## src/rtl/stopwatch_pkg.sv

```systemverilog
// Shared types and constants for the stopwatch control and display path.
package stopwatch_pkg;

  typedef enum logic [1:0] {
    IDLE    = 2'b00,
    RUNNING = 2'b01,
    PAUSED  = 2'b10
  } state_t;

  localparam int CLK_HZ_DEF  = 50_000_000;
  localparam int TICK_HZ_DEF = 1000;

  // Display path codes: blank digit and offset that turns on the decimal point.
  localparam logic [4:0] HEX_BLANK = 5'b10100;
  localparam logic [4:0] DP_OFFSET = 5'b01010;

endpackage

```

## src/rtl/stopwatch_ctrl_key_debounce.sv

```systemverilog
// Two-flop synchroniser, ms-strobed debouncer and press pulse for one
// active-low push-button. After reset the key must be seen released for
// DEBOUNCE_MS strobes before any press is reported, so a key held through
// reset does not produce a press until it is released and pressed again.
module key_debounce #(
  parameter int DEBOUNCE_MS = 20
) (
  input  logic clk,
  input  logic reset,
  input  logic ms_strobe,
  input  logic key_n,
  output logic press
);

  if (DEBOUNCE_MS < 1 || DEBOUNCE_MS > 255) begin : g_bad_debounce
    $error("key_debounce: DEBOUNCE_MS must be in 1..255");
  end

  localparam logic [7:0] DEB_LAST = 8'(DEBOUNCE_MS - 1);

  logic       sync_p0;
  logic       sync_p1;
  logic       level;
  logic       armed;
  logic [7:0] cnt;

  // Bring the asynchronous key into the clk domain; idles released.
  always_ff @(posedge clk) begin
    if (reset) begin
      sync_p0 <= 1'b1;
      sync_p1 <= 1'b1;
    end else begin
      sync_p0 <= key_n;
      sync_p1 <= sync_p0;
    end
  end

  // Debounce on ms strobes; pulse press on an accepted 1->0 of the level.
  always_ff @(posedge clk) begin
    if (reset) begin
      level <= 1'b1;
      armed <= 1'b0;
      cnt   <= 8'd0;
      press <= 1'b0;
    end else begin
      press <= 1'b0;
      if (ms_strobe) begin
        if (!armed) begin
          if (!sync_p1) begin
            cnt <= 8'd0;
          end else if (cnt == DEB_LAST) begin
            armed <= 1'b1;
            cnt   <= 8'd0;
          end else begin
            cnt <= cnt + 8'd1;
          end
        end else if (sync_p1 == level) begin
          cnt <= 8'd0;
        end else if (cnt == DEB_LAST) begin
          level <= sync_p1;
          cnt   <= 8'd0;
          press <= ~sync_p1;
        end else begin
          cnt <= cnt + 8'd1;
        end
      end
    end
  end

endmodule

```

## src/rtl/stopwatch_ctrl.sv

```systemverilog
// Stopwatch control: 1 ms prescaler, two debounced keys and the
// idle/running/paused FSM that gates tick_ms and issues clear_pulse.
module stopwatch_ctrl
  import stopwatch_pkg::*;
#(
  parameter int CLK_HZ      = CLK_HZ_DEF,
  parameter int TICK_HZ     = TICK_HZ_DEF,
  parameter int DEBOUNCE_MS = 20
) (
  input  logic       clk,
  input  logic       reset,
  input  logic       key_start_n,
  input  logic       key_clear_n,
  output logic       tick_ms,
  output logic       clear_pulse,
  output logic       running,
  output logic [1:0] state
);

  localparam int DIV   = CLK_HZ / TICK_HZ;
  localparam int CNT_W = (DIV > 1) ? $clog2(DIV) : 1;
  localparam logic [CNT_W-1:0] PRE_LAST = CNT_W'(DIV - 1);

  if ((CLK_HZ % TICK_HZ) != 0 || DIV < 2) begin : g_bad_div
    $error("stopwatch_ctrl: CLK_HZ/TICK_HZ must be an exact integer >= 2");
  end

  logic [CNT_W-1:0] pre_cnt;
  logic             ms_strobe;
  logic             start_press;
  logic             clear_press;
  state_t           st;

  assign ms_strobe = (pre_cnt == PRE_LAST);
  assign state     = st;

  // Free-running prescaler; never realigned to key events.
  always_ff @(posedge clk) begin
    if (reset) begin
      pre_cnt <= '0;
    end else if (ms_strobe) begin
      pre_cnt <= '0;
    end else begin
      pre_cnt <= pre_cnt + 1'b1;
    end
  end

  key_debounce #(.DEBOUNCE_MS(DEBOUNCE_MS)) u_key_start (
    .clk       (clk),
    .reset     (reset),
    .ms_strobe (ms_strobe),
    .key_n     (key_start_n),
    .press     (start_press)
  );

  key_debounce #(.DEBOUNCE_MS(DEBOUNCE_MS)) u_key_clear (
    .clk       (clk),
    .reset     (reset),
    .ms_strobe (ms_strobe),
    .key_n     (key_clear_n),
    .press     (clear_press)
  );

  // Run/pause/idle FSM with registered outputs; clear beats start except
  // while running, where clear is ignored.
  always_ff @(posedge clk) begin
    if (reset) begin
      st          <= IDLE;
      running     <= 1'b0;
      tick_ms     <= 1'b0;
      clear_pulse <= 1'b0;
    end else begin
      tick_ms     <= ms_strobe && (st == RUNNING);
      clear_pulse <= 1'b0;
      case (st)
        IDLE: begin
          if (clear_press) begin
            clear_pulse <= 1'b1;
          end else if (start_press) begin
            st      <= RUNNING;
            running <= 1'b1;
          end
        end
        RUNNING: begin
          if (start_press) begin
            st      <= PAUSED;
            running <= 1'b0;
          end
        end
        PAUSED: begin
          if (clear_press) begin
            st          <= IDLE;
            clear_pulse <= 1'b1;
          end else if (start_press) begin
            st      <= RUNNING;
            running <= 1'b1;
          end
        end
        default: begin
          st      <= IDLE;
          running <= 1'b0;
        end
      endcase
    end
  end

endmodule

```

## config.mk

```make
export PLATFORM = asap7
export DESIGN_NAME = stopwatch_ctrl
export DESIGN_NICKNAME = d
export VERILOG_FILES = /design/src/rtl/stopwatch_pkg.sv /design/src/rtl/stopwatch_ctrl_key_debounce.sv /design/src/rtl/stopwatch_ctrl.sv
export SDC_FILE = /design/constraint.sdc
export NUM_CORES = 1
export LEC_CHECK = 0
export BUFFER_PORTS_ARGS = -buffer_cell BUFx2_ASAP7_75t_R
export CORE_MARGIN = 1.5
export CORE_UTILIZATION = 40
export CORNER = BC
export DETAILED_ROUTE_END_ITERATION = 12
export SLEW_MARGIN = 20
export SYNTH_ARGS = -nofsm -noshare
export SYNTH_HDL_FRONTEND = slang
export SYNTH_SLANG_ARGS = --single-unit
export TNS_END_PERCENT = 50
```

## constraint.sdc

```tcl
# times in ps, capacitances in fF
create_clock -name clk -period 468 [get_ports clk]
set_input_delay 23.4 -clock clk [delete_from_list [all_inputs] [get_ports clk]]
set_output_delay 23.4 -clock clk [all_outputs]
set_load 2 [all_outputs]
```

* Yosys cells after proc, flatten, opt, wreduce, memory -nomap -nowiden
Cells that the tools add are included.
** Word-level totals
- Flip-flop bits (word level) :: 47
- Input port bits :: 4
- Output and inout port bits :: 5
- Word-level logic and storage cells :: 76
** Cells by class
- Add/subtract/negate cells :: 3
- Equal/unequal tests :: 11
- Mux-type cells :: 24
- Bitwise logic cells :: 10
- Reduce and logical (&&, ||, !) cells :: 11
** Operators by type and width (count)
- two-way mux 8 bit :: 8
- adder 16 x 1 -> 16 bit, second input constant :: 1
- adder 8 x 1 -> 8 bit, second input constant :: 2
- == test 16 bit, second input constant :: 1
- == test 8 x 5 -> 1 bit, second input constant :: 2
- two-way mux 1 bit :: 10
- NOT 1 bit :: 10
- OR reduction 5 bit :: 2
- two-way mux 2 bit :: 4
- AND reduction 4 bit :: 2
- case mux 2 bit (3 select lines) :: 1
- OR reduction 2 bit :: 3
- inequality test 2 x 1 -> 1 bit, second input constant :: 2
- inequality test 2 bit, second input constant :: 2
- AND reduction 3 bit :: 1
- == test 1 bit :: 2
- == test 2 x 1 -> 1 bit, second input constant :: 1
- == test 2 bit, second input constant :: 1
- logical NOT 2 bit :: 1
- case mux 1 bit (2 select lines) :: 1
- AND reduction 2 bit :: 1
- logical AND 1 bit :: 1

* Longest topological paths before layout
Gate-level depths: netlist (run 1).
- Depth in word-level cells :: 4
- Gate-level depth with buffers :: 6
- Depth with buffers taken out :: 5

* By module
A second synthesis (run 1) with hierarchy kept.
** Second synthesis, totals
- Cell total of the unflattened synthesis :: 218
- Area total of the unflattened synthesis :: 30.356 um2
** By module, submodules not included
- key_debounce :: instances 2, cells an instance 58, area each 8.223 um2, seq. area each 3.791 um2
- stopwatch_ctrl :: instances 1, cells an instance 102, area each 13.909 um2, seq. area each 6.124 um2

* Least setup slack after synthesis (run 1)
OpenSTA, ideal clock, no wires.
- Path kind :: reg-to-reg
- From :: register u_key_clear.cnt[1]
- To :: register u_key_clear.cnt[7]
- Library setup time :: 15.0 ps
- Arrival time :: 185.4 ps
- Data required time :: 453.0 ps
- Slack :: 267.5 ps
- Stages on the path, launching flop included :: 6
- Buffers on the path :: 0
- Period minus slack after synthesis :: 200.5 ps
- Cell sequence :: DFFHQNx1 -> OR4x1 -> OR4x1 -> OR5x1 -> XOR2x2 -> AND2x2
** Between the ends
- Longest elaborated chain between the ends :: 4
- Elaborated cells on any way between the ends :: 6
- Those cells by class :: add/sub: 1; eq/ne: 1; mux: 4
** Ends and longest elaborated chain
- start, declared :: line stopwatch_ctrl_key_debounce.sv:25 : logic [7:0] cnt;
- start signal, assigned :: line stopwatch_ctrl_key_debounce.sv:55 : cnt <= cnt + 8'd1;
- start signal, assigned :: line stopwatch_ctrl_key_debounce.sv:64 : cnt <= cnt + 8'd1;
- adder 8 x 1 -> 8 bit / == test 8 x 5 -> 1 bit (equally long branches)
- two-way mux 8 bit * :: line stopwatch_ctrl_key_debounce.sv:51, stopwatch_ctrl_key_debounce.sv:59
- two-way mux 8 bit, on equally long branches :: line stopwatch_ctrl_key_debounce.sv:49, stopwatch_ctrl_key_debounce.sv:57
- two-way mux 8 bit * :: line stopwatch_ctrl_key_debounce.sv:48 : if (!armed) begin
Every way passes the cells marked *; elsewhere a longest branch is shown, timed or not.
A chain may end at the register's enable or synchronous reset.

* Worst setup path after layout (run 1)
- From :: register pre_cnt[0]
- To :: register u_key_start.cnt[3]
** Between the ends
- Longest elaborated chain between the ends :: 1
** Ends and longest elaborated chain
- start, declared :: line stopwatch_ctrl.sv:28 : logic [CNT_W-1:0] pre_cnt;
- start signal, assigned :: line stopwatch_ctrl.sv:44 : pre_cnt <= pre_cnt + 1'b1;
- == test 16 bit :: line stopwatch_ctrl.sv:34 : assign ms_strobe = (pre_cnt == PRE_LAST);
- end signal, assigned :: line stopwatch_ctrl_key_debounce.sv:55
- end signal, assigned :: line stopwatch_ctrl_key_debounce.sv:64
- end, declared :: line stopwatch_ctrl_key_debounce.sv:25
Every way passes these cells.

==> flow_summary.ini, run 1 <==
[status]
status = finished clean

[clock_network]
postCtsSetupBuffers = 0
clock-root-buffer = BUFx2
cts_made_buffers = 5
ctsHoldBuffers = 3
tritoncts = done
cts_resized = 0
clockBufferDepth = 2
clk_latency_ps = 43
clock_sinks = 47
h-tree-depth = 2
path_clk_slew_ps = 35

[detailed_routing]
via_per_inst = 6.46
wl_um = 496
vias = 2092
ant_nets = 0
drc = 0
first_pass_iters = 2
wire_per_inst_um = 1.53
drtIter0Drc = 91

[worst_setup_path]
slowest_delay_ps = 58
crit_path_start_kind = flip-flop
cp_common_cell = OR4x1
path_buf_inv = 0
cp_max_fo = 16
required_ps = 511
arrival_ps = 285
path_cells = OR4x1, OR4x1, AND2x2, AO222x2
critPathTopFamily = simple AND/OR/NAND/NOR gates
crit_slowest_cell = OR4x1
worstSetupPathType = flip-flop to flip-flop
cp-end-kind = flip-flop

[cells_and_area]
area_growth_pct = 8.36
regArea_um2 = 13.7
fin_util_pct = 45.2
nNetsFinal = 263
multi_input_area_um2 = 16.1
antenna_cells = 0
drive_above_1_share_pct = 21.9
fillCellCount = 399

[timing]
worst_slew_pin_slew_ps = 93.1
timing.fmax_mhz = 4130
clock_skew_ps = 5.12
maxSlewViolCount = 0
slew_headroom_pct = 70.9
holdWs_ps = 3.44
rsz0062_at_grt = no
final-setup-viol-count = 0
min_period_ps = 242
fin_crit_sh_pct = 51.8
finalHoldViolCount = 0
setup_tns_ps = 0

[floorplan]
die-height_um = 12.0
coreArea_um2 = 77.0
die_x_um = 12.0
fp.dieArea_um2 = 143
rows = 32
io-pin-count = 9
start_util_pct = 41.7

[synth]
synth_top_area_share_pct = 42.7
syn_nets = 252
synth-async-reset-ratio_pct = 0
synth_area_per_cell_um2 = 0.129
yosys_warnings = 1
ys_seq_elements = 47
synth.area.top_cells = DFFHQNx1 (43%), AND3x1 (7.4%), OR3x1 (4.9%)
synth_top_area_cell = DFFHQNx1
ys_types = 28
synth_ff_type = DFFHQNx1
yosysMostFrequentCell = DFFHQNx1
syn_inst = 248
synth_top_cells_by_count = DFFHQNx1 (47), INVx1 (34), AND3x1 (27), OR3x1 (18), NAND2x1 (17)
syn_area_um2 = 32.1
seq_area_frac_synth_pct = 42.7

[placed_design]
dpl.hpwl_um = 351
io_buffer_count = 8
gp_congestion = 0.521

[power]
cellInternalPower_mw = 0.189
switching_power_mw = 0.0598
combPwrFrac_pct = 3.7
clkPwrFrac_pct = 34.5
vdd_ir_drop_max_uv = 1310
p_leak_nw = 20.7
powerDensity_mw_per_mm2 = 7150
p_total_mw = 0.249
swShare_pct = 24.0
pwr-share-seq_pct = 61.8

[grt]
grtUsageTotal_pct = 4.52
grt_max_degree = 17
grt-ovfl-total = 0
grt_pass1_vias = 1892
grt_pass1_wl_um = 840

[run]
cap_viol_max_count = 0

[min_path]
hold_class = input port to flip-flop
[area by class of cell]
type / count / area share (%)
Timing Repair Buffer: 11 / 2.31
Tap cell: 64 / 5.37
Clock inverter: 2 / 0.503
Sequential cell: 47 / 39.4
Clock buffer: 6 / 1.72
Multi-Input combinational cell: 160 / 46.4
Inverter: 34 / 4.28
[layout by cell type, fill, tap and decap left out, types with 3 or more instances in the layout]
| cell | Yosys | layout |
|---|---|---|
| AND2x2 | 8 | 8 |
| AND3x1 | 27 | 27 |
| AND4x1 | 4 | 4 |
| AND5x1 | 3 | 3 |
| AO21x1 | 7 | 7 |
| AO221x1 | 3 | 3 |
| AOI21x1 | 7 | 7 |
| BUFx2 | 2 | 16 |
| DFFHQNx1 | 47 | 47 |
| INVx1 | 34 | 34 |
| NAND2x1 | 17 | 17 |
| NOR2x1 | 9 | 9 |
| OA211x2 | 5 | 5 |
| OA21x2 | 4 | 4 |
| OAI21x1 | 10 | 10 |
| OR2x2 | 9 | 9 |
| OR3x1 | 18 | 18 |
| OR4x1 | 11 | 11 |
| OR5x1 | 5 | 5 |
| XNOR2x2 | 5 | 5 |
| XOR2x2 | 3 | 3 |
[sequential cells by signal, summed over array words and instances, names as in the netlist]
signal and flops:
u_key_start.level 1, tick_ms 1, u_key_clear.cnt 8, clear_pulse 1
u_key_start.cnt 8, u_key_start.armed 1, u_key_start.sync_p1 1, u_key_clear.press 1
state 2, pre_cnt 16, u_key_start.sync_p0 1, running 1
u_key_clear.sync_p0 1, u_key_start.press 1, u_key_clear.armed 1, u_key_clear.level 1
u_key_clear.sync_p1 1
[worst register-to-register path, delay by kind of cell, from the launching register on]
family,cells,stage delay [ps]
flops,1,54
simple gates,3,153
compound gates,1,37
[power groups by stage]
stage	Sequential (mW)	Clock [mW]	Combinational [mW]
3_3_place_gp	0.160	0	0.00869
3_5_place_dp	0.160	0	0.00866
6_report	0.154	0.0857	0.00924
2_1_floorplan	0.159	0	0.00796
5_1_grt	0.154	0.0911	0.00972
4_1_cts	0.154	0.0874	0.00923
[routing by layer]
| metal | track usage, % | routed length (um) | vias to the layer above |
|---|---|---|---|
| M1 | - | - | 882 |
| M2 | 10.6 | 218 | 1125 |
| M3 | 8.58 | 232 | 72 |
| M4 | 1.80 | 32 | 13 |
| M5 | 1.15 | 12 | 0 |
| M6 | 0 | 0 | 0 |
| M7 | 0 | 0 | - |
[metrics by stage]
step | cell area (um2) | setup slack, ps | cells
final | 34.8 | 226 | 324
after global routing | 34.8 | 217 | 324
after floorplan | 32.1 | 268 | 248
after detailed placement | 33.8 | 224 | 313
after CTS | 34.8 | 225 | 324
after global placement | 33.8 | 226 | 313
[path summary, 6_finish.rpt]
check / from / endpoint / slack (ps) / cells after the start
max: pre_cnt[0] / u_key_start.cnt[3] / 226 / 4
min: key_clear_n / u_key_clear.sync_p0 / 3 / 3
max reg2reg: pre_cnt[0] / u_key_start.cnt[3] / 226 / 4
min reg2reg: u_key_start.sync_p0 / u_key_start.sync_p1 / 30 / 1
[kinds of logic (layout without fill, tap and decap cells)]
kind of cell,Yosys count,count (layout),synth area share [%]
AND/OR/NAND/NOR,113,113,32.4
flip-flops,47,47,42.7
buffers and inverters,41,53,7.00
XOR/XNOR,8,8,4.00
AO/OA/AOI/OAI,39,39,13.9
Note: power is estimated with default switching activity, not from simulation.
==> run 2: changes to the inputs <==
clock period = 250 ps   (was 468 ps; I/O delays follow)
==> run 2 against run 1 <==
Sequential cell count unchanged. Critical path depth up 1. Non-clock buffer count up 12. Sequential share of layout area down 1.1 points. Clock skew down 1.3 ps. Cell count up 3.7%. Worst setup slack worse by 190 ps. Die area unchanged. Clock-buffer cell count unchanged. Critical endpoint is now u_key_clear.cnt[2].
==> flow_summary.ini, run 2 (synthesis gave the netlist of run 1 again) <==
[status]
status = finished clean

[cells_and_area]
largest_reg_flops = 16
drive_above_1_share_pct = 25.4
area_growth_pct = 11.4
nNetsFinal = 275
antenna_cells = 0
final_cell_mix = DFFHQNx1 (47), INVx1 (34), AND3x1 (27)
regArea_um2 = 13.7
fillCellCount = 393
reg_top3 = pre_cnt (16), u_key_clear.cnt (8), u_key_start.cnt (8)
multi_input_area_um2 = 16.1
regMostFlops = pre_cnt
layout_commonest_cell = DFFHQNx1
design_area_um2 = 35.7

[detailed_routing]
wl_um = 499
first_pass_iters = 4
ant_nets = 0
drc = 0
vias = 2135
via_per_inst = 6.35
wire_per_inst_um = 1.49
drtIter0Drc = 61

[floorplan]
start_util_pct = 41.7
rows = 32
coreArea_um2 = 77.0
die_x_um = 12.0
fp.dieArea_um2 = 143
io-pin-count = 9
die-height_um = 12.0

[run]
cap_viol_max_count = 0

[clock_network]
clk_latency_ps = 42
clockBufferDepth = 2
tritoncts = done
clock-root-buffer = BUFx2
clock_sinks = 47
cts_resized = 0
postCtsSetupBuffers = 0
cts_made_buffers = 5
path_clk_slew_ps = 33
h-tree-depth = 2

[worst_setup_path]
cp_max_fo = 12
required_ps = 281
arrival_ps = 250
crit_path_start_kind = flip-flop
cp-end-kind = flip-flop
worstSetupPathType = flip-flop to flip-flop

[timing]
clock_skew_ps = 3.81
setup_tns_ps = 0
timing.fmax_mhz = 4580
final-setup-viol-count = 0
worst_slew_pin_slew_ps = 55.4
rsz0062_at_grt = no
min_period_ps = 218
slew_headroom_pct = 82.7
maxSlewViolCount = 0
finalHoldViolCount = 0
fin_crit_sh_pct = 87.3

[power]
combPwrFrac_pct = 4.3
pwr-share-seq_pct = 61.6
swShare_pct = 23.8
switching_power_mw = 0.111
p_leak_nw = 21.8
p_total_mw = 0.467
vdd_ir_drop_max_uv = 2750
cellInternalPower_mw = 0.355
powerDensity_mw_per_mm2 = 13100
clkPwrFrac_pct = 34.1

[placed_design]
placed_area_um2 = 34.3
io_buffer_count = 8
gp_congestion = 0.518
dpl.hpwl_um = 361

[grt]
grt_pass1_vias = 1958
grt_pass1_wl_um = 850
grt-ovfl-total = 0
grt_max_degree = 17
grtUsageTotal_pct = 4.55

[min_path]
hold_class = input port to flip-flop
[run 2: stage by stage]
stage	setup slack, ps	cells	hold WS, ps	utilization [%]
floorplan	49.5	248	17.1	-
global placement	36.4	319	28.6	44.5
detailed placement	34.4	319	28.7	44.5
CTS	32.4	336	6.54	46.4
global route	23.8	336	6.31	46.4
finish	31.6	336	7.59	46.4
[run 2: power groups by stage]
stage               Sequential [mW]  Combinational [mW]  Clock, mW
floorplan                     0.298              0.0149          0
global placement              0.298              0.0171          0
detailed placement            0.299              0.0170          0
CTS                           0.288              0.0202      0.163
global route                  0.288              0.0211      0.171
finish                        0.287              0.0201      0.159
[run 2: per-layer routing]
layer	vias up	global-route usage, %	routed length, um
M7	-	0	0
M6	0	0	0
M5	0	1.18	11
M4	15	1.35	27
M3	68	8.53	231
M2	1146	11.2	229
M1	906	-	-
[run 2: area by class of cell]
cell class | instances | share of cell area [%]
flip-flops and latches | 47 | 38.4
repair buffers | 23 | 4.94
well taps | 64 | 5.22
inverters | 34 | 4.16
clock inverters | 2 | 0.490
multi-input cells | 160 | 45.1
clock buffers | 6 | 1.67
[run 2: worst max-delay path, stage by stage (launching register included)]
cell      delay (ps)
DFFHQNx1          53
OR4x1             51
OR4x1             34
BUFx3             23
OR5x1             36
AOI21x1            9
[run 2: timing repair]
item	in CTS	in global routing
hold buffers	9	0
setup endpoints to repair	0	0
endpoints found under the hold margin	10	0
[run 2: final timing paths]
check	start	endpoint	slack [ps]	depth (start not counted)
max	pre_cnt[0]	u_key_clear.cnt[2]	32	5
min	reset	u_key_clear.cnt[0]	8	4
max reg2reg	pre_cnt[0]	u_key_clear.cnt[2]	32	5
min reg2reg	u_key_clear.sync_p0	u_key_clear.sync_p1	32	1
==> run 3: changes to the inputs <==
ABC_AREA = 1   (was unset)
clock period = 210 ps   (was 250 ps; I/O delays follow)
==> run 3 against run 2 <==
Die area is 17% higher. Synthesized cell count grew 27%. Sequential power grew 19%. Worst setup slack got worse by 24 ps. Sequential cell count stayed put. Wire length up 13%. Critical path depth increased by 3. Design area increased by 23%. Worst hold slack worse by 4.0 ps. Clock-buffer cell count grew 2. Global-route usage down 0.10 points.
==> flow_summary.ini, run 3 <==
[status]
status = finished clean

[timing]
setup_tns_ps = 0
maxSlewViolCount = 0
slew_headroom_pct = 77.1
worst_slew_pin_slew_ps = 73.2
clock_skew_ps = 5.04
min_period_ps = 203
finalHoldViolCount = 0
timing.fmax_mhz = 4930
final-setup-viol-count = 0
fin_crit_sh_pct = 96.6
holdWs_ps = 3.59
rsz0062_at_grt = no

[cells_and_area]
reg_top3 = pre_cnt (16), u_key_clear.cnt (8), u_key_start.cnt (8)
drive_above_1_share_pct = 25.1
fillCellCount = 501
antenna_cells = 0
area_growth_pct = 11.0
multi_input_area_um2 = 23.2
largest_reg_flops = 16
final_cell_mix = DFFHQNx1 (47), NAND2x1 (43), NOR2x1 (43)
regArea_um2 = 13.7
layout_commonest_cell = DFFHQNx1
design_area_um2 = 44.0
regMostFlops = pre_cnt
nNetsFinal = 342
stdcell_count = 411

[clock_network]
cts_resized = 0
clock_sinks = 47
cts_made_buffers = 5
clk_latency_ps = 42
tritoncts = done
h-tree-depth = 2
clockBufferDepth = 2
clock-root-buffer = BUFx2
path_clk_slew_ps = 32

[detailed_routing]
ant_nets = 0
route.m3.wl_um = 257
first_pass_iters = 2
wl_um = 565
via_per_inst = 5.61
highest_layer = M5
wl_m4_um = 18
wl_m2_um = 280
vias = 2306
wire_per_inst_um = 1.37
drtIter0Drc = 34
drc = 0

[grt]
grt_max_degree = 16
grt-ovfl-total = 0
grt_pass1_wl_um = 989
grt_pass1_vias = 2271
grtUsageTotal_pct = 4.45

[worst_setup_path]
ff2ff_path_depth = 8
r2r_end = u_key_start.cnt[4]
cp_common_cell = INVx1
reg2reg_slack_ps = 7
r2r_start = u_key_start.cnt[0]
cp_max_fo = 6
crit_slowest_cell = DFFHQNx1
crit_path_start_kind = flip-flop
cp-end-kind = flip-flop
worst-path-stages = 8
arrival_ps = 232
startpoint = u_key_start.cnt[0]
slowest_delay_ps = 55
path_buf_inv = 2
endpoint = u_key_start.cnt[4]
worstSetupPathType = flip-flop to flip-flop
path_cells = NOR2x2, INVx1, NOR2x1, NAND2x1, OAI21x1, INVx1, NAND3x1, AOI21x1
critPathTopFamily = simple AND/OR/NAND/NOR gates
required_ps = 239

[synth]
synth_top_area_share_pct = 34.6
syn_nets = 320
ys_seq_elements = 47
syn_inst = 316
synth-xor-area-share_pct = 6.07
synthAdderAreaFrac_pct = 0
synth_area_per_cell_um2 = 0.125
synth_compound_area_share_pct = 12.4
synth-async-reset-ratio_pct = 0
yosysMostFrequentCell = DFFHQNx1
synth_simple_gate_area_share_pct = 40.2
seq_area_frac_synth_pct = 34.6
synth_ff_type = DFFHQNx1
synth_top_area_cell = DFFHQNx1
syn_area_um2 = 39.6
synth_comb_area_leader = simple AND/OR/NAND/NOR gates
ys_types = 27
synth.area.top_cells = DFFHQNx1 (35%), NAND2x1 (9.5%), NOR2x1 (9.5%)
synth_top_cells_by_count = DFFHQNx1 (47), NAND2x1 (43), NOR2x1 (43), INVx1 (41)
yosys_warnings = 1

[placed_design]
dpl.hpwl_um = 429
dp.cells = 398
io_buffer_count = 8
placed_area_um2 = 42.5
gp_congestion = 0.500

[floorplan]
die_x_um = 13.0
start_util_pct = 41.0
fp.dieArea_um2 = 168
io-pin-count = 9
rows = 36
coreArea_um2 = 96.6
die-height_um = 13.0

[power]
p_leak_nw = 27.1
p_total_mw = 0.617
vdd_ir_drop_max_uv = 6510
powerDensity_mw_per_mm2 = 14000

[run]
cap_viol_max_count = 0

[min_path]
hold_class = input port to flip-flop
==> run 3: cell count changes in the layout (fill, tap and decap cells not counted), sizes merged, moves of 12 or more <==
cell,delta
NAND3,+20
AOI21,+13
NAND2,+28
AND3,-12
NOR2,+40
OR3,-16
==> run 3: what timing repair did <==
| action | 4_1_cts | 5_1_grt |
|---|---|---|
| endpoints found under the setup margin | 0 | 0 |
| setup buffers | 0 | 0 |
| hold endpoints to repair | 6 | 0 |
| hold buffers | 5 | 0 |
==> run 3: area by class of cell <==
type / count / share of cell area, %
Clock buffer: 8 / 2.52
Inverter: 45 / 4.61
Multi-Input combinational cell: 217 / 52.9
Sequential cell: 47 / 31.2
Tap cell: 72 / 4.77
Timing Repair Buffer: 22 / 4.08
==> run 3: power breakdown <==
part	internal [mW]	switching, mW	leakage [nW]
sequential	0.338	0.00317	7.54
combinational	0.0106	0.0176	18.6
clock	0.134	0.113	0.946
==> run 3: layer usage <==
layer	GRT usage (%)	up-vias
M1	-	1029
M2	11.1	1220
M3	8.38	44
M4	1.14	13
M5	1.08	0
M6	0	0
M7	0	-
==> run 3: how the worst min path moves through the flow <==
| stage | startpoint | end | slack, ps | depth (start not counted) |
|---|---|---|---|---|
| after floorplan | key_clear_n | u_key_clear.sync_p0 | 15 | 1 |
| after global placement | key_start_n | u_key_start.sync_p0 | 27 | 2 |
| after detailed placement | key_start_n | u_key_start.sync_p0 | 27 | 2 |
| after CTS | key_clear_n | u_key_clear.sync_p0 | 2 | 4 |
| after global routing | key_clear_n | u_key_clear.sync_p0 | 0.8 | 4 |
| final | key_clear_n | u_key_clear.sync_p0 | 4 | 4 |
==> run 3: worst reg2reg max path, stage by stage, from the launching register on <==
cell and delay [ps]:
DFFHQNx1 55, NOR2x2 22, INVx1 20, NOR2x1 11, NAND2x1 14, OAI21x1 21
INVx1 25, NAND3x1 11, AOI21x1 10
==> run 3: cells by family after synthesis <==
group,Yosys count
AND/OR/NAND/NOR,158
buffers and inverters,52
flip-flops,47
AO/OA/AOI/OAI,44
XOR/XNOR,15
==> run 3: through the flow <==
stage	util, %	worst slack (ps)
after detailed placement	44.0	16.1
after floorplan	-	30.2
after CTS	45.5	7.38
after global routing	45.5	1.58
final	45.5	7.24
after global placement	44.0	15.5
